This design was run with modified .lib files in place of the original ASAP7 PDK's. Gate delays, capacitances and power were changed (see the excerpt below), so these are not the results of the original ASAP7. The PDK's .lef, .gds and wire RC files are unchanged.

[config.mk]
export PLATFORM = asap7
export DESIGN_NAME = gpu_vga_scanout
export DESIGN_NICKNAME = d
export VERILOG_FILES = /design/src/rtl/gpu_vga_pkg.sv /design/src/rtl/gpu_vga_timing.sv /design/src/rtl/gpu_vga_scanout.sv
export SDC_FILE = /design/constraint.sdc
export NUM_CORES = 1
export LEC_CHECK = 0
export ABC_AREA = 1
export ABC_CLOCK_PERIOD_IN_PS = 150
export BC_NLDM_LIB_FILES = /design/modified/asap7sc7p5t_AO_RVT_FF_nldm_211120.lib /design/modified/asap7sc7p5t_INVBUF_RVT_FF_nldm_220122.lib /design/modified/asap7sc7p5t_OA_RVT_FF_nldm_211120.lib /design/modified/asap7sc7p5t_SIMPLE_RVT_FF_nldm_211120.lib /design/modified/asap7sc7p5t_SEQ_RVT_FF_nldm_220123.lib
export BUFFER_PORTS_ARGS = -buffer_cell BUFx4_ASAP7_75t_R
export CAP_MARGIN = 40
export CORE_ASPECT_RATIO = 0.8
export CORE_UTILIZATION = 40
export CORNER = BC
export DETAILED_ROUTE_END_ITERATION = 10
export GPL_TIMING_DRIVEN = 1
export PLACE_DENSITY = 0.63
export SKIP_LAST_GASP = 1
export SYNTH_ARGS = -nofsm -noshare
export SYNTH_HDL_FRONTEND = slang
export SYNTH_SLANG_ARGS = --single-unit
[constraint.sdc]
# times in ps, capacitances in fF
create_clock -name clk -period 150 [get_ports clk]
set_clock_uncertainty 15 [all_clocks]
set_input_delay 15 -clock clk [delete_from_list [all_inputs] [get_ports clk]]
set_output_delay 15 -clock clk [all_outputs]
set_load 0.5 [all_outputs]
[src/rtl/gpu_vga_pkg.sv]
`default_nettype none
// ============================================================================
// Module   : gpu_vga_pkg
// Brief    : 640x480@60 VGA timing constants and 320x200 image placement
//            shared by the scanout pipeline and its timing generator.
// Revision : 1.0 - initial release
// ============================================================================
package gpu_vga_pkg;

    localparam int C_CNT_W = 10;

    // Horizontal timing, in pixel clocks
    localparam logic [C_CNT_W-1:0] C_H_VISIBLE     = 10'd640;
    localparam logic [C_CNT_W-1:0] C_H_FRONT_PORCH = 10'd16;
    localparam logic [C_CNT_W-1:0] C_H_SYNC_WIDTH  = 10'd96;
    localparam logic [C_CNT_W-1:0] C_H_BACK_PORCH  = 10'd48;
    localparam logic [C_CNT_W-1:0] C_H_TOTAL       = C_H_VISIBLE + C_H_FRONT_PORCH
                                                   + C_H_SYNC_WIDTH + C_H_BACK_PORCH;
    localparam logic [C_CNT_W-1:0] C_H_LAST        = C_H_TOTAL - 10'd1;
    localparam logic [C_CNT_W-1:0] C_H_SYNC_START  = C_H_VISIBLE + C_H_FRONT_PORCH;
    localparam logic [C_CNT_W-1:0] C_H_SYNC_END    = C_H_SYNC_START + C_H_SYNC_WIDTH;

    // Vertical timing, in lines
    localparam logic [C_CNT_W-1:0] C_V_VISIBLE     = 10'd480;
    localparam logic [C_CNT_W-1:0] C_V_FRONT_PORCH = 10'd10;
    localparam logic [C_CNT_W-1:0] C_V_SYNC_WIDTH  = 10'd2;
    localparam logic [C_CNT_W-1:0] C_V_BACK_PORCH  = 10'd33;
    localparam logic [C_CNT_W-1:0] C_V_TOTAL       = C_V_VISIBLE + C_V_FRONT_PORCH
                                                   + C_V_SYNC_WIDTH + C_V_BACK_PORCH;
    localparam logic [C_CNT_W-1:0] C_V_LAST        = C_V_TOTAL - 10'd1;
    localparam logic [C_CNT_W-1:0] C_V_SYNC_START  = C_V_VISIBLE + C_V_FRONT_PORCH;
    localparam logic [C_CNT_W-1:0] C_V_SYNC_END    = C_V_SYNC_START + C_V_SYNC_WIDTH;

    // 320x200 framebuffer shown pixel-doubled, centred vertically in 480 lines
    localparam logic [C_CNT_W-1:0] C_IMG_WIDTH     = 10'd320;
    localparam logic [C_CNT_W-1:0] C_IMG_HEIGHT    = 10'd200;
    localparam logic [C_CNT_W-1:0] C_IMG_V_OFFSET  = 10'd40;
    localparam logic [C_CNT_W-1:0] C_IMG_H_END     = C_IMG_WIDTH * 10'd2;
    localparam logic [C_CNT_W-1:0] C_IMG_V_END     = C_IMG_V_OFFSET + C_IMG_HEIGHT * 10'd2;

    // Per-pixel attributes carried alongside the framebuffer read.
    // Sync flags are stored as "sync active" so a cleared pipeline means idle.
    typedef struct packed {
        logic image;
        logic visible;
        logic line_visible;
        logic hsync_active;
        logic vsync_active;
        logic frame_origin;
    } scan_flags_t;

endpackage
`default_nettype wire

[src/rtl/gpu_vga_timing.sv]
`default_nettype none
// ============================================================================
// Module   : gpu_vga_timing
// Brief    : Horizontal/vertical raster counters and raw (undelayed) visible
//            and sync flags decoded from them.
// Revision : 1.0 - initial release
// ============================================================================
module gpu_vga_timing
    import gpu_vga_pkg::*;
(
    input  logic               clk,
    input  logic               rst,
    output logic [C_CNT_W-1:0] h_cnt,
    output logic [C_CNT_W-1:0] v_cnt,
    output logic               visible,
    output logic               line_visible,
    output logic               hsync_active,
    output logic               vsync_active,
    output logic               frame_origin
);

    logic [C_CNT_W-1:0] r_h_cnt;
    logic [C_CNT_W-1:0] r_v_cnt;

    // Raster scan: h wraps every line, v advances on each h wrap
    always_ff @(posedge clk or posedge rst) begin
        if (rst) begin
            r_h_cnt <= '0;
            r_v_cnt <= '0;
        end else if (r_h_cnt == C_H_LAST) begin
            r_h_cnt <= '0;
            if (r_v_cnt == C_V_LAST) begin
                r_v_cnt <= '0;
            end else begin
                r_v_cnt <= r_v_cnt + 10'd1;
            end
        end else begin
            r_h_cnt <= r_h_cnt + 10'd1;
        end
    end

    // Decode the raw region flags for the current counter position
    always_comb begin
        line_visible = (r_v_cnt < C_V_VISIBLE);
        visible      = (r_h_cnt < C_H_VISIBLE) && line_visible;
        hsync_active = (r_h_cnt >= C_H_SYNC_START) && (r_h_cnt < C_H_SYNC_END);
        vsync_active = (r_v_cnt >= C_V_SYNC_START) && (r_v_cnt < C_V_SYNC_END);
        frame_origin = (r_h_cnt == '0) && (r_v_cnt == '0);
    end

    assign h_cnt = r_h_cnt;
    assign v_cnt = r_v_cnt;

endmodule
`default_nettype wire

[src/rtl/gpu_vga_scanout.sv]
`default_nettype none
// ============================================================================
// Module   : gpu_vga_scanout
// Brief    : Scans a 1bpp 320x200 framebuffer out as 640x480 VGA, pixel
//            doubled and vertically centred, through a two-stage pipeline
//            (address -> RAM data / delayed flags -> registered video).
// Revision : 1.0 - initial release
// ============================================================================
module gpu_vga_scanout
    import gpu_vga_pkg::*;
#(
    parameter logic [7:0] FG_COLOR = 8'hFF,
    parameter logic [7:0] BG_COLOR = 8'h00
) (
    input  logic       clk,
    input  logic       rst,
    output logic [8:0] x1,
    output logic [7:0] y1,
    output logic       enable_read1,
    input  logic       read_value1,
    output logic [2:0] vga_r,
    output logic [2:0] vga_g,
    output logic [1:0] vga_b,
    output logic       vga_hsync,
    output logic       vga_vsync,
    output logic       vblank,
    output logic       frame_start
);

    logic [C_CNT_W-1:0] w_h_cnt;
    logic [C_CNT_W-1:0] w_v_cnt;
    logic               w_visible;
    logic               w_line_visible;
    logic               w_hsync_active;
    logic               w_vsync_active;
    logic               w_frame_origin;
    logic               w_image;
    logic [C_CNT_W-1:0] w_v_rel;
    logic               w_unused_bits;
    scan_flags_t        r_s1;
    logic [7:0]         w_pixel;
    logic [7:0]         r_rgb;
    logic               r_hsync;
    logic               r_vsync;
    logic               r_vblank;
    logic               r_frame_start;

    gpu_vga_timing u_timing (
        .clk          (clk),
        .rst          (rst),
        .h_cnt        (w_h_cnt),
        .v_cnt        (w_v_cnt),
        .visible      (w_visible),
        .line_visible (w_line_visible),
        .hsync_active (w_hsync_active),
        .vsync_active (w_vsync_active),
        .frame_origin (w_frame_origin)
    );

    assign w_image = (w_h_cnt < C_IMG_H_END)
                  && (w_v_cnt >= C_IMG_V_OFFSET)
                  && (w_v_cnt < C_IMG_V_END);
    assign w_v_rel = w_v_cnt - C_IMG_V_OFFSET;

    // Framebuffer address: halve both axes inside the image, park at 0 outside
    always_comb begin
        x1           = '0;
        y1           = '0;
        enable_read1 = 1'b0;
        if (w_image) begin
            x1           = w_h_cnt[9:1];
            y1           = w_v_rel[8:1];
            enable_read1 = 1'b1;
        end
    end

    // Halving drops the LSBs; the MSB of the row offset is always 0 in-image
    assign w_unused_bits = ^{w_h_cnt[0], w_v_rel[0], w_v_rel[9]};

    // Stage 1: hold the region flags for the cycle the RAM data is valid
    always_ff @(posedge clk or posedge rst) begin
        if (rst) begin
            r_s1 <= '0;
        end else begin
            r_s1.image        <= w_image;
            r_s1.visible      <= w_visible;
            r_s1.line_visible <= w_line_visible;
            r_s1.hsync_active <= w_hsync_active;
            r_s1.vsync_active <= w_vsync_active;
            r_s1.frame_origin <= w_frame_origin;
        end
    end

    // Colour select; RAM data is only trusted inside the image region
    always_comb begin
        w_pixel = 8'h00;
        if (r_s1.image) begin
            w_pixel = read_value1 ? FG_COLOR : BG_COLOR;
        end else if (r_s1.visible) begin
            w_pixel = BG_COLOR;
        end
    end

    // Stage 2: register every video output
    always_ff @(posedge clk or posedge rst) begin
        if (rst) begin
            r_rgb         <= 8'h00;
            r_hsync       <= 1'b1;
            r_vsync       <= 1'b1;
            r_vblank      <= 1'b1;
            r_frame_start <= 1'b0;
        end else begin
            r_rgb         <= w_pixel;
            r_hsync       <= ~r_s1.hsync_active;
            r_vsync       <= ~r_s1.vsync_active;
            r_vblank      <= ~r_s1.line_visible;
            r_frame_start <= r_s1.frame_origin;
        end
    end

    assign vga_r       = r_rgb[7:5];
    assign vga_g       = r_rgb[4:2];
    assign vga_b       = r_rgb[1:0];
    assign vga_hsync   = r_hsync;
    assign vga_vsync   = r_vsync;
    assign vblank      = r_vblank;
    assign frame_start = r_frame_start;

endmodule
`default_nettype wire
[asap7_excerpts/config.mk]
# From asap7/config.mk (excerpt)
# A value set with ?= is a default, which the design's own settings replace.
export DONT_USE_CELLS          = *x1p*_ASAP7* *xp*_ASAP7*
export DONT_USE_CELLS          += SDF* ICG*
export MIN_ROUTING_LAYER       ?= M2
export MIN_CLK_ROUTING_LAYER   ?= M4
export MAX_ROUTING_LAYER       ?= M7
[asap7_excerpts/tech.lef]
# From asap7/lef/asap7_tech_1x_201209.lef (excerpt)
LAYER M1
  TYPE ROUTING ;
  DIRECTION VERTICAL ;
  PITCH 0.036 ;
  WIDTH 0.018 ;
END M1
LAYER M2
  TYPE ROUTING ;
  DIRECTION HORIZONTAL ;
  WIDTH 0.018 ;
  PITCH 0.045 0.036 ;
END M2
LAYER M3
  TYPE ROUTING ;
  DIRECTION VERTICAL ;
  PITCH 0.036 ;
  WIDTH 0.018 ;
END M3
LAYER M4
  TYPE ROUTING ;
  DIRECTION HORIZONTAL ;
  PITCH 0.048 ;
  WIDTH 0.024 ;
END M4
LAYER M5
  TYPE ROUTING ;
  DIRECTION VERTICAL ;
  PITCH 0.048 ;
  WIDTH 0.024 ;
END M5
LAYER M6
  TYPE ROUTING ;
  DIRECTION HORIZONTAL ;
  PITCH 0.064 ;
  WIDTH 0.032 ;
END M6
LAYER M7
  TYPE ROUTING ;
  DIRECTION VERTICAL ;
  PITCH 0.064 ;
  WIDTH 0.032 ;
  TYPE ROUTING ;
  DIRECTION VERTICAL ;
END M7
# From asap7/lef/asap7sc7p5t_28_R_1x_220121a.lef (excerpt)
SITE asap7sc7p5t
  CLASS CORE ;
  SIZE 0.054 BY 0.270 ;
END asap7sc7p5t
[asap7_excerpts/setRC.tcl]
# From asap7/setRC.tcl (excerpt)
# Resistance in kohm and capacitance in fF, per um of wire. Final timing uses extracted values instead.
set_layer_rc -layer M2 -resistance 4.62311E-02 -capacitance 1.84542E-01
set_layer_rc -layer M3 -resistance 3.63251E-02 -capacitance 1.53955E-01
set_layer_rc -layer M4 -resistance 2.03083E-02 -capacitance 1.89434E-01
set_layer_rc -layer M5 -resistance 1.93005E-02 -capacitance 1.71593E-01
set_layer_rc -layer M6 -resistance 1.18619E-02 -capacitance 1.76146E-01
set_layer_rc -layer M7 -resistance 1.25311E-02 -capacitance 1.47030E-01
set_wire_rc -signal -resistance 3.23151E-02 -capacitance 1.73323E-01
set_wire_rc -clock -resistance 5.13971E-02 -capacitance 1.44549E-01
[asap7_excerpts/modified/cells.lib]
/* modified .lib: these are not the original PDK's values */
/* Excerpt of the modified library that the flow read. It holds, for a selection of cell families,
   the type with the most total area after synthesis of run 1. It also covers part of the worst
   setup path after synthesis of run 1. Delay tables are given for some arcs of that path, cut to
   the rows and columns near its slews and loads. Where several tables fit an arc's edges, the
   slowest sets its delay; tables that set no delay on this path are left out. The other tables are
   samples, cut to their first index points. Units and nominal conditions, the same in each file,
   are given once. Everything else is left out. */
/* /design/modified/asap7sc7p5t_AO_RVT_FF_nldm_211120.lib (modified) */
library (asap7sc7p5t_AO_RVT_FF_nldm_211120) {
  delay_model : table_lookup;
  capacitive_load_unit (1,ff);
  leakage_power_unit : "1pW";
  time_unit : "1ps";
  voltage_unit : "1V";
  input_threshold_pct_fall : 50;
  input_threshold_pct_rise : 50;
  nom_voltage : 0.77;
  output_threshold_pct_fall : 50;
  output_threshold_pct_rise : 50;
  slew_lower_threshold_pct_fall : 10;
  slew_lower_threshold_pct_rise : 10;
  slew_upper_threshold_pct_fall : 90;
  slew_upper_threshold_pct_rise : 90;
  lu_table_template (delay_template_7x7_x1) {
    variable_1 : input_net_transition;
    variable_2 : total_output_net_capacitance;
  }
  power_lut_template (power_template_7x7_x1) {
    variable_1 : input_transition_time;
    variable_2 : total_output_net_capacitance;
  }
  cell (AOI21x1_ASAP7_75t_R) {
    area : 0.11664;
    leakage_power () {
      value : 45.2439;
    }
    pin (Y) {
      direction : output;
      function : "(!A1 * !B) + (!A2 * !B)";
      timing () {
        related_pin : "B";
        timing_sense : negative_unate;
        timing_type : combinational;
        when : "(A1 * !A2)";
        cell_fall (delay_template_7x7_x1) {
          index_1 ("5, 10, 20");
          index_2 ("0.36, 0.72, 1.44");
          values ( \
            "3.59617, 4.16233, 5.24364", \
            "4.44589, 5.19091, 6.49764", \
            "5.54397, 6.5416, 8.2348" \
          );
        }
      }
      internal_power () {
        related_pin : "B";
        when : "(!A1 * !A2)";
        rise_power (power_template_7x7_x1) {
          index_1 ("5, 10, 20");
          index_2 ("0.36, 0.72");
          values ( \
            "0.240352, 0.243891", \
            "0.236307, 0.23827", \
            "0.239448, 0.240151" \
          );
        }
      }
    }
    pin (A1) {
      direction : input;
      capacitance : 0.967036;
    }
    pin (A2) {
      direction : input;
      capacitance : 0.850021;
    }
    pin (B) {
      direction : input;
      capacitance : 0.968464;
    }
  }
}
/* /design/modified/asap7sc7p5t_INVBUF_RVT_FF_nldm_220122.lib (modified) */
library (asap7sc7p5t_INVBUF_RVT_FF_nldm_211120) {
  lu_table_template (delay_template_7x7_x1) {
    variable_1 : input_net_transition;
    variable_2 : total_output_net_capacitance;
  }
  cell (BUFx12f_ASAP7_75t_R) {
    area : 0.26244;
    pin (Y) {
      direction : output;
      function : "A";
      timing () {
        related_pin : "A";
        timing_sense : positive_unate;
        timing_type : combinational;
        cell_fall (delay_template_7x7_x1) {
          index_1 ("5, 10, 20");
          index_2 ("11.52, 23.04");
          values ( \
            "11.7591, 14.2073", \
            "13.1065, 15.5733", \
            "15.6462, 18.1276" \
          );
        }
      }
    }
    pin (A) {
      direction : input;
      capacitance : 2.28954;
    }
  }
  cell (BUFx6f_ASAP7_75t_R) {
    area : 0.1458;
    leakage_power () {
      value : 112.2;
    }
    pin (Y) {
      direction : output;
      function : "A";
    }
    pin (A) {
      direction : input;
      capacitance : 1.17318;
    }
  }
  cell (INVx1_ASAP7_75t_R) {
    area : 0.04374;
    leakage_power () {
      value : 25.4406;
    }
    pin (Y) {
      direction : output;
      function : "!A";
    }
    pin (A) {
      direction : input;
      capacitance : 0.519624;
    }
  }
  cell (INVx3_ASAP7_75t_R) {
    area : 0.0729;
    pin (Y) {
      direction : output;
      function : "!A";
      timing () {
        related_pin : "A";
        timing_sense : negative_unate;
        timing_type : combinational;
        cell_rise (delay_template_7x7_x1) {
          index_1 ("5, 10, 20, 40");
          index_2 ("1.44, 2.88");
          values ( \
            "4.2043, 5.48154", \
            "5.35812, 7.02659", \
            "7.00608, 9.1866", \
            "9.28499, 12.2812" \
          );
        }
      }
    }
    pin (A) {
      direction : input;
      capacitance : 1.48918;
    }
  }
}
/* /design/modified/asap7sc7p5t_OA_RVT_FF_nldm_211120.lib (modified) */
library (asap7sc7p5t_OA_RVT_FF_nldm_211120) {
  lu_table_template (delay_template_7x7_x1) {
    variable_1 : input_net_transition;
    variable_2 : total_output_net_capacitance;
  }
  cell (OA21x2_ASAP7_75t_R) {
    area : 0.10206;
    leakage_power () {
      value : 60.3804;
    }
    pin (Y) {
      direction : output;
      function : "(A1 * B) + (A2 * B)";
      timing () {
        related_pin : "A1";
        timing_sense : positive_unate;
        timing_type : combinational;
        cell_rise (delay_template_7x7_x1) {
          index_1 ("5, 10");
          index_2 ("1.44, 2.88, 5.76");
          values ( \
            "20.6719, 24.0166, 29.7458", \
            "22.6035, 25.949, 31.6737" \
          );
        }
      }
    }
    pin (A1) {
      direction : input;
      capacitance : 0.618357;
    }
    pin (A2) {
      direction : input;
      capacitance : 0.64849;
    }
    pin (B) {
      direction : input;
      capacitance : 0.636321;
    }
  }
}
/* /design/modified/asap7sc7p5t_SIMPLE_RVT_FF_nldm_211120.lib (modified) */
library (asap7sc7p5t_SIMPLE_RVT_FF_nldm_250407) {
  lu_table_template (delay_template_7x7) {
    variable_1 : input_net_transition;
    variable_2 : total_output_net_capacitance;
  }
  power_lut_template (power_template_7x7) {
    variable_1 : input_transition_time;
    variable_2 : total_output_net_capacitance;
  }
  cell (AND3x1_ASAP7_75t_R) {
    area : 0.08748;
    cell_leakage_power : 45.7824;
    leakage_power () {
      value : 45.7824;
    }
    pin (Y) {
      direction : output;
      function : "(A * B * C)";
      timing () {
        related_pin : "A";
        timing_sense : positive_unate;
        timing_type : combinational;
        cell_rise (delay_template_7x7) {
          index_1 ("5, 10, 20");
          index_2 ("0.72, 1.44, 2.88");
          values ( \
            "17.4775, 20.318, 25.1684", \
            "18.8708, 21.6956, 26.5384", \
            "21.6328, 24.4724, 29.3305" \
          );
        }
      }
    }
    pin (A) {
      direction : input;
      capacitance : 0.535724;
    }
    pin (B) {
      direction : input;
      capacitance : 0.502207;
    }
    pin (C) {
      direction : input;
      capacitance : 0.529242;
    }
  }
  cell (NAND2x1_ASAP7_75t_R) {
    area : 0.08748;
    cell_leakage_power : 28.4789;
    leakage_power () {
      value : 28.4789;
    }
    pin (Y) {
      direction : output;
      function : "(!A) + (!B)";
    }
    pin (A) {
      direction : input;
      capacitance : 0.830815;
    }
    pin (B) {
      direction : input;
      capacitance : 0.832023;
    }
  }
  cell (NAND2x2_ASAP7_75t_R) {
    area : 0.1458;
    pin (Y) {
      direction : output;
      function : "(!A) + (!B)";
      timing () {
        related_pin : "B";
        timing_sense : negative_unate;
        timing_type : combinational;
        cell_rise (delay_template_7x7) {
          index_1 ("5, 10, 20");
          index_2 ("5.76, 11.52");
          values ( \
            "16.6604, 27.0249", \
            "18.829, 29.2627", \
            "23.3401, 33.8082" \
          );
        }
      }
    }
    pin (A) {
      direction : input;
      capacitance : 1.6163;
    }
    pin (B) {
      direction : input;
      capacitance : 1.71076;
    }
  }
  cell (NOR2x1_ASAP7_75t_R) {
    area : 0.08748;
    cell_leakage_power : 20.6428;
    leakage_power () {
      value : 20.6428;
    }
    pin (Y) {
      direction : output;
      function : "(!A * !B)";
      internal_power () {
        related_pin : "B";
        rise_power (power_template_7x7) {
          index_1 ("5, 10");
          index_2 ("0.72, 1.44");
          values ( \
            "0.466222, 0.476996", \
            "0.454242, 0.463178" \
          );
        }
      }
    }
    pin (A) {
      direction : input;
      capacitance : 0.958707;
    }
    pin (B) {
      direction : input;
      capacitance : 0.971687;
    }
  }
  cell (NOR2x2_ASAP7_75t_R) {
    area : 0.1458;
    pin (Y) {
      direction : output;
      function : "(!A * !B)";
      timing () {
        related_pin : "B";
        timing_sense : negative_unate;
        timing_type : combinational;
        cell_fall (delay_template_7x7) {
          index_1 ("5, 10, 20, 40");
          index_2 ("1.44, 2.88");
          values ( \
            "4.57714, 6.01225", \
            "5.62151, 7.16565", \
            "6.96929, 9.01134", \
            "8.77258, 11.4271" \
          );
        }
      }
    }
    pin (A) {
      direction : input;
      capacitance : 1.85531;
    }
    pin (B) {
      direction : input;
      capacitance : 1.95939;
    }
  }
  cell (NOR3x2_ASAP7_75t_R) {
    area : 0.2916;
    pin (Y) {
      direction : output;
      function : "(!A * !B * !C)";
      timing () {
        related_pin : "A";
        timing_sense : negative_unate;
        timing_type : combinational;
        cell_fall (delay_template_7x7) {
          index_1 ("5, 10, 20");
          index_2 ("1.44, 2.88");
          values ( \
            "5.36141, 6.8517", \
            "6.48341, 7.98026", \
            "7.99445, 9.96419" \
          );
        }
      }
    }
    pin (A) {
      direction : input;
      capacitance : 2.55241;
    }
    pin (B) {
      direction : input;
      capacitance : 2.49519;
    }
    pin (C) {
      direction : input;
      capacitance : 2.31605;
    }
  }
  cell (OR4x1_ASAP7_75t_R) {
    area : 0.10206;
    cell_leakage_power : 45.7544;
    leakage_power () {
      value : 45.7544;
    }
    pin (Y) {
      direction : output;
      function : "(A) + (B) + (C) + (D)";
      timing () {
        related_pin : "A";
        timing_sense : positive_unate;
        timing_type : combinational;
        cell_rise (delay_template_7x7) {
          index_1 ("5, 10");
          index_2 ("0.72, 1.44, 2.88");
          values ( \
            "8.15597, 9.83996, 12.9982", \
            "9.32132, 11.0073, 14.1748" \
          );
        }
      }
    }
    pin (A) {
      direction : input;
      capacitance : 0.663499;
    }
    pin (B) {
      direction : input;
      capacitance : 0.619781;
    }
    pin (C) {
      direction : input;
      capacitance : 0.618457;
    }
    pin (D) {
      direction : input;
      capacitance : 0.636747;
    }
  }
  cell (TIEHIx1_ASAP7_75t_R) {
    area : 0.04374;
    cell_leakage_power : 0.657283;
    leakage_power () {
      value : 0.657283;
    }
    pin (H) {
      direction : output;
      function : "1";
    }
  }
  cell (XOR2x2_ASAP7_75t_R) {
    area : 0.16038;
    cell_leakage_power : 70.974;
    leakage_power () {
      value : 70.974;
    }
    pin (Y) {
      direction : output;
      function : "(A * !B) + (!A * B)";
      timing () {
        related_pin : "A";
        timing_sense : non_unate;
        timing_type : combinational;
        cell_rise (delay_template_7x7) {
          index_1 ("5, 10, 20");
          index_2 ("1.44, 2.88, 5.76");
          values ( \
            "23.7056, 26.3587, 30.875", \
            "25.2114, 27.8687, 32.3841", \
            "27.8302, 30.4898, 35.008" \
          );
        }
      }
    }
    pin (A) {
      direction : input;
      capacitance : 0.906202;
    }
    pin (B) {
      direction : input;
      capacitance : 0.984383;
    }
  }
}
/* /design/modified/asap7sc7p5t_SEQ_RVT_FF_nldm_220123.lib (modified) */
library (asap7sc7p5t_SEQ_RVT_FF_nldm_220123) {
  lu_table_template (delay_template_7x7) {
    variable_1 : input_net_transition;
    variable_2 : total_output_net_capacitance;
  }
  power_lut_template (passive_power_template_7x1) {
    variable_1 : input_transition_time;
  }
  cell (DFFASRHQNx1_ASAP7_75t_R) {
    area : 0.37908;
    leakage_power () {
      value : 125.843;
    }
    pin (QN) {
      direction : output;
      function : "IQN";
      timing () {
        related_pin : "CLK";
        timing_sense : non_unate;
        timing_type : rising_edge;
        cell_fall (delay_template_7x7) {
          index_1 ("5, 10, 20");
          index_2 ("5.76, 11.52");
          values ( \
            "47.3675, 60.4176", \
            "48.6569, 61.7065", \
            "51.0132, 64.0605" \
          );
        }
      }
    }
    pin (CLK) {
      direction : input;
      capacitance : 0.483026;
      internal_power () {
        when : "(!D * !RESETN * !SETN * !QN)";
        rise_power (passive_power_template_7x1) {
          index_1 ("5, 10");
          values ( \
            "0.170595, 0.168127" \
          );
        }
      }
    }
    pin (D) {
      direction : input;
      capacitance : 0.598492;
    }
    pin (RESETN) {
      direction : input;
      capacitance : 0.770793;
    }
    pin (SETN) {
      direction : input;
      capacitance : 1.11788;
    }
    ff (IQN,IQNN) {
      clear : "!SETN";
      clocked_on : "CLK";
      next_state : "!D";
      preset : "!RESETN";
    }
  }
}
# results with the modified .lib
Use of the excerpt's cells after synthesis of run 1
Cells by type: DFFASRHQNx1 (count 30, total area 11.372 um2); NOR2x1 (count 46, total area 4.024 um2); NOR2x2 (count 18, total area 2.624 um2); AOI21x1 (count 13, total area 1.516 um2); XOR2x2 (count 9, total area 1.443 um2); INVx1 (count 29, total area 1.268 um2); AND3x1 (count 10, total area 0.875 um2); NAND2x1 (count 10, total area 0.875 um2); BUFx6f (count 5, total area 0.729 um2); BUFx12f (count 2, total area 0.525 um2); INVx3 (count 6, total area 0.437 um2); NAND2x2 (count 3, total area 0.437 um2); OR4x1 (count 3, total area 0.306 um2); NOR3x2 (count 1, total area 0.292 um2); OA21x2 (count 2, total area 0.204 um2); TIEHIx1 (count 1, total area 0.044 um2); types not in the excerpt (11) (count 38, total area 3.762 um2); total (count 226, total area 30.735 um2).

Cell delays on the worst setup path before layout of run 1
OpenSTA, ideal clock, no wires.

Kind: register to register. Launch clock arrival: 0.0 ps.

Arcs: DFFASRHQNx1 (pins CLK -> QN, edges rise -> fall, input slew 0.0 ps, fanout 6, output load 6.26 fF, cell delay 47.2 ps, output arrival 47.2 ps); INVx3 (pins A -> Y, edges fall -> rise, input slew 35.9 ps, fanout 1, output load 1.96 fF, cell delay 9.8 ps, output arrival 57.1 ps); NOR2x2 (pins B -> Y, edges rise -> fall, input slew 11.7 ps, fanout 1, output load 1.49 fF, cell delay 5.9 ps, output arrival 63.0 ps); INVx3 (pins A -> Y, edges fall -> rise, input slew 6.7 ps, fanout 1, output load 2.55 fF, cell delay 5.7 ps, output arrival 68.7 ps); NOR3x2 (pins A -> Y, edges rise -> fall, input slew 7.0 ps, fanout 2, output load 2.23 fF, cell delay 6.6 ps, output arrival 75.3 ps); NAND2x2 (pins B -> Y, edges fall -> rise, input slew 11.4 ps, fanout 10, output load 10.85 fF, cell delay 28.7 ps, output arrival 104.0 ps); INVx5 (pins A -> Y, edges rise -> fall, input slew 50.6 ps, fanout 2, output load 3.26 fF, cell delay 8.9 ps, output arrival 112.9 ps); BUFx12f (pins A -> Y, edges fall -> fall, input slew 12.0 ps, fanout 10, output load 13.46 fF, cell delay 14.0 ps, output arrival 126.9 ps); NOR2x2 (pins B -> Y, edges fall -> rise, input slew 8.7 ps, fanout 1, output load 0.97 fF, cell delay 5.0 ps, output arrival 131.9 ps); AOI21x1 (pins B -> Y, edges rise -> fall, input slew 6.2 ps, fanout 1, output load 1.00 fF, cell delay 4.8 ps, output arrival 136.8 ps); INVx2 (pins A -> Y, edges fall -> rise, input slew 9.4 ps, fanout 1, output load 0.60 fF, cell delay 4.7 ps, output arrival 141.4 ps).

Arrival time: 141.4 ps. Data required time: 122.8 ps. Slack: -18.6 ps.

# results with the modified .lib
==> results of run 1 <==
-- path summary, 6_finish.rpt --
path | to | cells past startpoint | start | slack, ps
setup / recovery | enable_read1 | 8 | u_timing.v_cnt[4] | -46
hold / removal | vga_hsync | 0 | r_s1[2] | 5
setup reg to reg | u_timing.v_cnt[9] | 8 | u_timing.v_cnt[5] | -7
hold reg to reg | vga_hsync | 0 | r_s1[2] | 5
max in group asynchronous | r_s1[2] | 5 | rst | 68
min in group asynchronous | r_rgb[6] | 4 | rst | 7
-- layer usage --
layer | part of all wire (%) | global-route usage (%) | vias to the layer above
M4 | 10 | 2.166 | 19
M7 | 0 | 0 | -
M5 | 2.1 | 1.535 | 0
M6 | 0 | 0 | 0
M1 | - | - | 890
M3 | 49 | 13.13 | 107
M2 | 38 | 14.96 | 1183
-- metrics by stage --
step	TNS, ps	total power [W]	std cells
after floorplan	-294.9	0.0001069	255
after global placement	-307.5	0.0001128	381
after detailed placement	-311.3	0.0001129	381
after CTS	-882.7	0.0002817	407
after global routing	-982.3	0.0002938	412
final	-814.4	0.0002801	412
-- flip-flops by register name, summed over array words and instances, names as in the netlist --
register,count
vblank,1
r_rgb,1
vga_hsync,1
u_timing.v_cnt,10
u_timing.h_cnt,10
frame_start,1
vga_vsync,1
r_s1,5
-- cell families (layout without fill, tap and decap cells) --
| kind of cell | Yosys count | in the layout | share of synthesized area [%] |
|---|---|---|---|
| other | 1 | 30 | 0.1423 |
| buffers and inverters | 63 | 164 | 14.47 |
| DFF | 30 | 30 | 37.00 |
| xor gates and xnor gates | 10 | 10 | 5.218 |
| and+or+nand+nor | 104 | 104 | 36.43 |
| AOI/OAI and AO/OA | 18 | 18 | 6.736 |
-- where the power goes --
part / internal, W / switching (W)
Combinational: 0.00000601 / 0.0000144
Sequential: 0.0000926 / 0
Clock: 0.0000662 / 0.000101
-- cell usage after synthesis, types with 2 or more instances --
| cell type | count | share of area (%) |
|---|---|---|
| NAND2x1 | 10 | 2.8 |
| INVx4 | 2 | 0.57 |
| XOR2x2 | 9 | 4.7 |
| BUFx12f | 2 | 1.7 |
| NOR2x2 | 18 | 8.5 |
| AND2x2 | 2 | 0.57 |
| INVx3 | 6 | 1.4 |
| BUFx2 | 9 | 2.1 |
| AND4x1 | 3 | 1.0 |
| BUFx6f | 5 | 2.4 |
| INVx1 | 29 | 4.1 |
| AND3x1 | 10 | 2.8 |
| INVx2 | 8 | 1.5 |
| OR4x1 | 3 | 1.0 |
| AOI21x1 | 13 | 4.9 |
| NOR3x1 | 8 | 4.2 |
| OA21x2 | 2 | 0.66 |
| NOR2x1 | 46 | 13 |
| AO21x1 | 2 | 0.57 |
| DFFASRHQNx1 | 30 | 37 |
| NAND2x2 | 3 | 1.4 |
-- cell usage in the layout (no fill, tap or decap), types with 11 or more instances in the layout --
| master | n |
|---|---|
| BUFx2 | 11 |
| BUFx4 | 19 |
| BUFx3 | 61 |
| AOI21x1 | 13 |
| DFFASRHQNx1 | 30 |
| TIEHIx1 | 30 |
| NOR2x2 | 26 |
| NOR2x1 | 38 |
| BUFx6f | 21 |
| INVx1 | 25 |
-- critical path, stage by stage (launching register included) --
cell and delay (ps):
DFFASRHQNx1 34, BUFx3 15, NOR2x2 6, AND3x1 21
AOI21x1 8, NAND2x2 14, BUFx6f 17, INVx3 5
BUFx4 14
-- timing repair --
| action | CTS | global route |
|---|---|---|
| hold buffers | 4 | 1 |
| endpoints found under the hold margin | 7 | 1 |
| setup buffers | 16 | 7 |
| gates cloned | 1 | 0 |
| resized for setup | 45 | 8 |
| endpoints found under the setup margin | 30 | 32 |
| pin swaps | 9 | 15 |
-- layout make-up --
cell class | count | area (um^2) | area share [%]
Clock inverter | 1 | 0.07290 | 0.1645
Tie cell | 30 | 1.312 | 2.962
Inverter | 46 | 2.537 | 5.726
Timing Repair Buffer | 110 | 11.31 | 25.53
Sequential cell | 30 | 11.37 | 25.67
Multi-Input combinational cell | 132 | 15.51 | 35.01
Clock buffer | 7 | 0.5540 | 1.250
Tap cell | 56 | 1.633 | 3.685
==> qor.txt, run 1 <==
post-layout instance area: 44.31 um^2
DRT M2 WL: 224 um
Initial Utilization: 41.60%
pin count of the biggest net entering global routing: 11
Antenna Nets Post-Route: 0
Worst Path Class, Setup: register to output port
Final Util: 59.96%
layout cell share with drive strength beyond 1: 52.25%
violated checks: negative setup slack
Worst Setup Start Kind: register
top_reg_cell synth: DFFASRHQNx1
Final setup viols: 26
hold_ws: 5.088 ps
maximum vdd drop: 1.967 mV
final hold vios: 0
placed wire-length estimate: 470.8 um
DRC errors left: 0
number of port buffers: 32
DR vias/cell: 5.337
Max-cap violations: 0
WP data arrival: 166 ps
cts bufs inserted: 5
wire per inst: 1.420 um
Worst setup EP type: output port
fmax: 5.097 GHz
first-pass GRT wire length: 964 um
Worst EP required: 120 ps
leak pwr: 15.64 nW
Max-slew headroom: 78.68%
final wirelength: 585 um
Core Box Area: 73.89 um^2
Max Fanout on Critical Path: 8
1st-pass router iterations: 2
worst setup margin: -46.19 ps
P per Cell Area: 6322 nW/um^2
Hold WC Path Type: register to register
Ports: 33
n_diodes: 0
htree depth: 2
worst-margin pin slew: 68.23 ps
Post-Place Worst Slack: -15.14 ps
total number of vias: 2199
Post-Syn Area: 30.74 um^2
Tmin final: 196.2 ps
Filler Cells Inserted: 383
GPL Wtd Cong: 0.5572
synth warn: 1
vias in the first global route: 2098
number of distinct library cells after synthesis: 27
fin crit share: 130.8%
Max Root-Sink Buffers: 2
DR WL M3: 287 um
Seq/Total Area, Yosys: 37.00%
placed inst area: 39.88 um^2
Die Span Y: 9.840 um
outcome: complete, but fails checks
Synth Area per Inst: 0.1360 um^2
RSZ-0062 raised after global routing: true
WL M4: 60 um
Mapped Cells: 226
clk slew on worst S/H paths: 18 ps
# nets final: 358
Root Buffer: BUFx2
clock sinks: 30
Pins Over Slew Limit: 0
GRT Total Usage: 6.535%
Layout area overhead: 44.16%
area of the die: 116.1 um^2
num rows: 28
register bit total from synthesis: 30
chip width: 11.80 um
initial DRC count: 43
Clock Latency Late Sink: 30 ps
ys async rst share: 100.0%
CTS tree: built
GRT overflow: 0
Power figures use the tool's default switching activity.
==> inputs of run 2 (changes only) <==
--- a/config.mk
+++ b/config.mk
@@ -11,11 +11,11 @@
 export BUFFER_PORTS_ARGS = -buffer_cell BUFx4_ASAP7_75t_R
 export CAP_MARGIN = 40
 export CORE_ASPECT_RATIO = 0.8
-export CORE_UTILIZATION = 40
+export CORE_UTILIZATION = 52
 export CORNER = BC
 export DETAILED_ROUTE_END_ITERATION = 10
 export GPL_TIMING_DRIVEN = 1
-export PLACE_DENSITY = 0.63
+export PLACE_DENSITY = 0.78
 export SKIP_LAST_GASP = 1
 export SYNTH_ARGS = -nofsm -noshare
 export SYNTH_HDL_FRONTEND = slang
# results with the modified .lib
==> qor.txt, run 2 (synthesized netlist as in run 1, its figures left out) <==
DRC errors left: 0
Seq pwr share: 32.5%
wire per inst: 1.652 um
commonest non-fill, non-tap cell in the layout: BUFx3
number of port buffers: 32
sw frac: 43.89%
initial DRC count: 18
violated checks: negative setup slack
layout cell share with drive strength beyond 1: 54.57%
vias in the first global route: 2193
# nets final: 363
clock sinks: 30
RSZ-0062 raised after global routing: true
Pins Over Slew Limit: 0
final hold vios: 0
final setup TNS: -949.4 ps
Worst Path Class, Setup: register to output port
Die Span Y: 8.876 um
1st-pass router iterations: 2
n_diodes: 0
clk slew on worst S/H paths: 19 ps
outcome: complete, but fails checks
leak pwr: 16.04 nW
fmax: 4.963 GHz
CTS tree: built
htree depth: 2
Worst Setup Start Kind: register
chip width: 10.60 um
Comb power frac: 6.9%
fin crit share: 134.3%
Buf/Inv on CP: 3
Core Box Area: 57.59 um^2
net switching power: 0.0001248 W
Design Power: 0.0002843 W
Tmin final: 201.5 ps
Max Root-Sink Buffers: 2
Int Pwr: 0.0001595 W
worst setup margin: -51.50 ps
Post-Place Worst Slack: -14.19 ps
Antenna Nets Post-Route: 0
first-pass GRT wire length: 1032 um
DRT M2 WL: 250 um
CP peak stage delay: 47 ps
hold_ws: 6.128 ps
post-layout instance area: 44.70 um^2
worst-path cell chain: INVx4 > AND3x1 > AOI21x1 > NAND2x2 > BUFx3 > NOR2x1 > BUFx4
Root Buffer: BUFx2
Max Fanout on Critical Path: 4
DR vias/cell: 5.606
num rows: 25
Hold WC Path Type: register to register
GPL Wtd Cong: 0.5225
WP data arrival: 172 ps
Filler Cells Inserted: 265
GRT overflow: 0
clock group share of total power: 60.6%
Worst setup EP type: output port
Max-slew headroom: 77.59%
Clock Latency Late Sink: 32 ps
Worst EP required: 120 ps
cts bufs inserted: 5
Crit path max-delay family: flip-flops
final wirelength: 679 um
worst-margin pin slew: 71.72 ps
pin count of the biggest net entering global routing: 13
DR WL M3: 338 um
Ports: 33
Layout area overhead: 45.44%
placed inst area: 40.11 um^2
leading cell types in the layout, fill and taps excluded: BUFx3 (67), NOR2x1 (36), DFFASRHQNx1 (30), TIEHIx1 (30), NOR2x2 (28)
Max-cap violations: 0
critical path's slowest cell: DFFASRHQNx1
P per Cell Area: 6361 nW/um^2
area of the die: 94.04 um^2
maximum vdd drop: 2.142 mV
placed wire-length estimate: 486 um
WL M4: 72 um
GRT Total Usage: 8.811%
Final setup viols: 28
Initial Utilization: 53.37%
total number of vias: 2304
-- run 2: final timing paths --
| kind | start | to | slack (ps) | cells past startpoint |
|---|---|---|---|---|
| max reg2reg | u_timing.h_cnt[7] | u_timing.v_cnt[2] | -8 | 9 |
| min | r_s1[1] | vga_vsync | 6 | 0 |
| max in group asynchronous | rst | u_timing.v_cnt[1] | 67 | 5 |
| min reg2reg | r_s1[1] | vga_vsync | 6 | 0 |
| max | u_timing.v_cnt[8] | y1[3] | -52 | 7 |
| min in group asynchronous | rst | u_timing.h_cnt[0] | 8 | 4 |
-- run 2: stage by stage --
stage               util (%)  instances
floorplan                  -        255
global placement       69.65        379
detailed placement     69.65        379
CTS                    75.37        405
global route           77.62        411
finish                 77.62        411
-- run 2: area by class of cell --
type	count	area [um^2]	area share [%]
clock inverter	2	0.1750	0.3914
clock buffer	6	0.4811	1.076
timing repair buffer	115	11.65	26.06
sequential	30	11.37	25.44
inverter	46	2.566	5.740
tap	50	1.458	3.262
multi-input combinational	132	15.69	35.09
tie	30	1.312	2.935
-- run 2: power by group through the flow --
| stage | Sequential (W) | Clock (W) | Combinational, W |
|---|---|---|---|
| after floorplan | 0.0000954 | 0 | 0.0000115 |
| after global placement | 0.0000953 | 0 | 0.0000165 |
| after detailed placement | 0.0000953 | 0 | 0.0000167 |
| after CTS | 0.0000925 | 0.000173 | 0.0000193 |
| after global routing | 0.0000923 | 0.000183 | 0.0000212 |
| final | 0.0000924 | 0.000172 | 0.0000197 |
-- run 2: layer usage --
layer | vias up | part of all wire (%) | track usage [%]
M1 | 900 | - | -
M3 | 139 | 50 | 17.82
M2 | 1242 | 37 | 20.03
M5 | 0 | 2.7 | 2.335
M4 | 23 | 11 | 2.645
M6 | 0 | 0 | 0
M7 | - | 0 | 0
-- run 2: repair_timing --
action | CTS | global route
gates resized for setup | 35 | 18
endpoints found under the setup margin | 29 | 33
cloned | 1 | 0
hold buffers | 5 | 0
hold endpoints to repair | 10 | 0
setup buffers | 12 | 14
pin swaps | 4 | 14
==> inputs of run 3 (changes only) <==
--- a/config.mk
+++ b/config.mk
@@ -6,17 +6,19 @@
 export NUM_CORES = 1
 export LEC_CHECK = 0
 export ABC_AREA = 1
-export ABC_CLOCK_PERIOD_IN_PS = 150
+export ABC_CLOCK_PERIOD_IN_PS = 255
 export BC_NLDM_LIB_FILES = /design/modified/asap7sc7p5t_AO_RVT_FF_nldm_211120.lib /design/modified/asap7sc7p5t_INVBUF_RVT_FF_nldm_220122.lib /design/modified/asap7sc7p5t_OA_RVT_FF_nldm_211120.lib /design/modified/asap7sc7p5t_SIMPLE_RVT_FF_nldm_211120.lib /design/modified/asap7sc7p5t_SEQ_RVT_FF_nldm_220123.lib
 export BUFFER_PORTS_ARGS = -buffer_cell BUFx4_ASAP7_75t_R
 export CAP_MARGIN = 40
 export CORE_ASPECT_RATIO = 0.8
-export CORE_UTILIZATION = 52
+export CORE_UTILIZATION = 63
 export CORNER = BC
 export DETAILED_ROUTE_END_ITERATION = 10
 export GPL_TIMING_DRIVEN = 1
-export PLACE_DENSITY = 0.78
+export PLACE_DENSITY = 0.87
 export SKIP_LAST_GASP = 1
 export SYNTH_ARGS = -nofsm -noshare
 export SYNTH_HDL_FRONTEND = slang
+export SYNTH_HIERARCHICAL = 1
+export SYNTH_MINIMUM_KEEP_SIZE = 0
 export SYNTH_SLANG_ARGS = --single-unit
==> constraint.sdc (replaced) <==
# times in ps, capacitances in fF
create_clock -name clk -period 255 [get_ports clk]
set_clock_uncertainty 15 [all_clocks]
set_input_delay 25.5 -clock clk [delete_from_list [all_inputs] [get_ports clk]]
set_output_delay 25.5 -clock clk [all_outputs]
set_load 0.5 [all_outputs]
# results with the modified .lib
==> qor.txt, run 3 <==
outcome: complete, no violations
number of port buffers: 32
Tmin final: 236.2 ps
cts bufs inserted: 5
final setup TNS: 0 ps
wire per inst: 1.369 um
final wirelength: 519 um
Mapped Cells: 276
Filler Cells Inserted: 271
fmax: 4.234 GHz
Max-cap violations: 0
total number of vias: 2154
setup bufs post-CTS: 0
Max-slew headroom: 61.60%
Post-Place Worst Slack: 53.80 ps
Ports: 33
GRT Total Usage: 7.813%
Core Box Area: 52.84 um^2
P per Cell Area: 4162 nW/um^2
worst-margin pin slew: 122.9 ps
worst flop-to-flop path endpoint: u_timing/v_cnt[6]
Worst Setup Start Kind: register
layout cell share with drive strength beyond 1: 23.87%
# placed instances: 368
vias in the first global route: 1976
pin count of the biggest net entering global routing: 21
Root Buffer: BUFx2
Reg2Reg Depth: 7
Worst setup EP type: output port
CTS tree: built
num rows: 24
final hold vios: 0
Layout area overhead: 14.43%
DR vias/cell: 5.683
maximum vdd drop: 1.637 mV
# nets final: 333
leak pwr: 11.32 nW
Layout Cells excl Fill: 379
n_diodes: 0
chip width: 10.21 um
GPL Wtd Cong: 0.5296
commonest non-fill, non-tap cell in the layout: INVx1
area of the die: 87.44 um^2
Die Span Y: 8.566 um
worst setup margin: 18.82 ps
Synth Area per Inst: 0.1230 um^2
first-pass GRT wire length: 881 um
Max Root-Sink Buffers: 2
fin crit share: 92.62%
Pins Over Slew Limit: 0
Clock Latency Late Sink: 30 ps
Max Fanout on Critical Path: 17
RSZ-0062 raised after global routing: false
GRT overflow: 0
Post-Syn Area: 33.96 um^2
Crit Reg-Reg Startpoint: u_timing/h_cnt[0]
Final setup viols: 0
clock sinks: 30
Worst EP required: 215 ps
initial DRC count: 7
htree depth: 2
WP data arrival: 196 ps
DRC errors left: 0
Worst Path Class, Setup: register to output port
Hold WC Path Type: register to register
Antenna Nets Post-Route: 0
1st-pass router iterations: 2
leading cell types in the layout, fill and taps excluded: INVx1 (71), NOR2x1 (54), BUFx4 (32), DFFASRHQNx1 (30), TIEHIx1 (30)
placed wire-length estimate: 421.6 um
synth warn: 33
slack of the worst reg-to-reg path: 76 ps
clk slew on worst S/H paths: 16 ps
CP Capture Point: x1[3]
Setup crit start: u_timing/v_cnt[6]
Initial Utilization: 64.27%
==> run 3: worst min-delay path by stage <==
stage	slack (ps)	from	cells after the start	endpoint
6_report	6	r_s1[1]	0	vga_vsync
5_1_grt	7	r_s1[1]	0	vga_vsync
4_1_cts	0.7	read_value1	4	r_rgb[6]
3_5_place_dp	7	r_s1[1]	0	vga_vsync
3_3_place_gp	6	r_s1[1]	0	vga_vsync
2_1_floorplan	6	r_s1[3]	0	vblank
==> run 3: routing by layer <==
metal / wire length [um] / GRT usage (%)
M2: 202 / 19.40
M5: 11 / 2.186
M4: 56 / 2.250
M7: 0 / 0
M3: 248 / 14.48
M6: 0 / 0
==> run 3: metrics by stage <==
stage / hold slack (ps) / instance area, um^2 / power (W) / util (%)
floorplan: 6.152 / 35.18 / 0.00006291 / -
global placement: 6.255 / 38.01 / 0.00006470 / 71.94
detailed placement: 6.541 / 38.01 / 0.00006470 / 71.94
CTS: 0.6994 / 38.78 / 0.0001627 / 73.40
global route: 7.114 / 38.86 / 0.0001688 / 73.54
finish: 6.323 / 38.86 / 0.0001617 / 73.54
==> run 3: final cells by class <==
type | instances | area, um^2 | area share (%)
clock inverter | 1 | 0.07290 | 0.1876
tie | 30 | 1.312 | 3.377
sequential | 30 | 11.37 | 29.27
multi-input combinational | 143 | 16.65 | 42.85
inverter | 85 | 4.010 | 10.32
tap | 48 | 1.400 | 3.602
clock buffer | 7 | 0.5540 | 1.426
timing repair buffer | 35 | 3.485 | 8.968
==> run 3: power by group <==
| part | leakage [nW] | internal, W | switching [W] |
|---|---|---|---|
| Clock | 0.188 | 0.0000390 | 0.0000585 |
| Combinational | 9.03 | 0.00000167 | 0.00000805 |
| Sequential | 2.10 | 0.0000545 | 0 |
==> run 3: worst max-delay path, stage by stage, from the launching register on <==
cell and delay, ps:
DFFASRHQNx1 48, INVx1 36, NOR2x1 12, INVx1 8
NOR2x1 6, AOI21x1 9, INVx4 16, NOR3x1 10
BUFx4 16
==> run 3: repair_timing <==
item / in CTS / in global routing
endpoints found under the hold margin: 6 / 1
gates resized for setup: 0 / 0
setup endpoints to repair: 0 / 0
hold buffers: 2 / 1
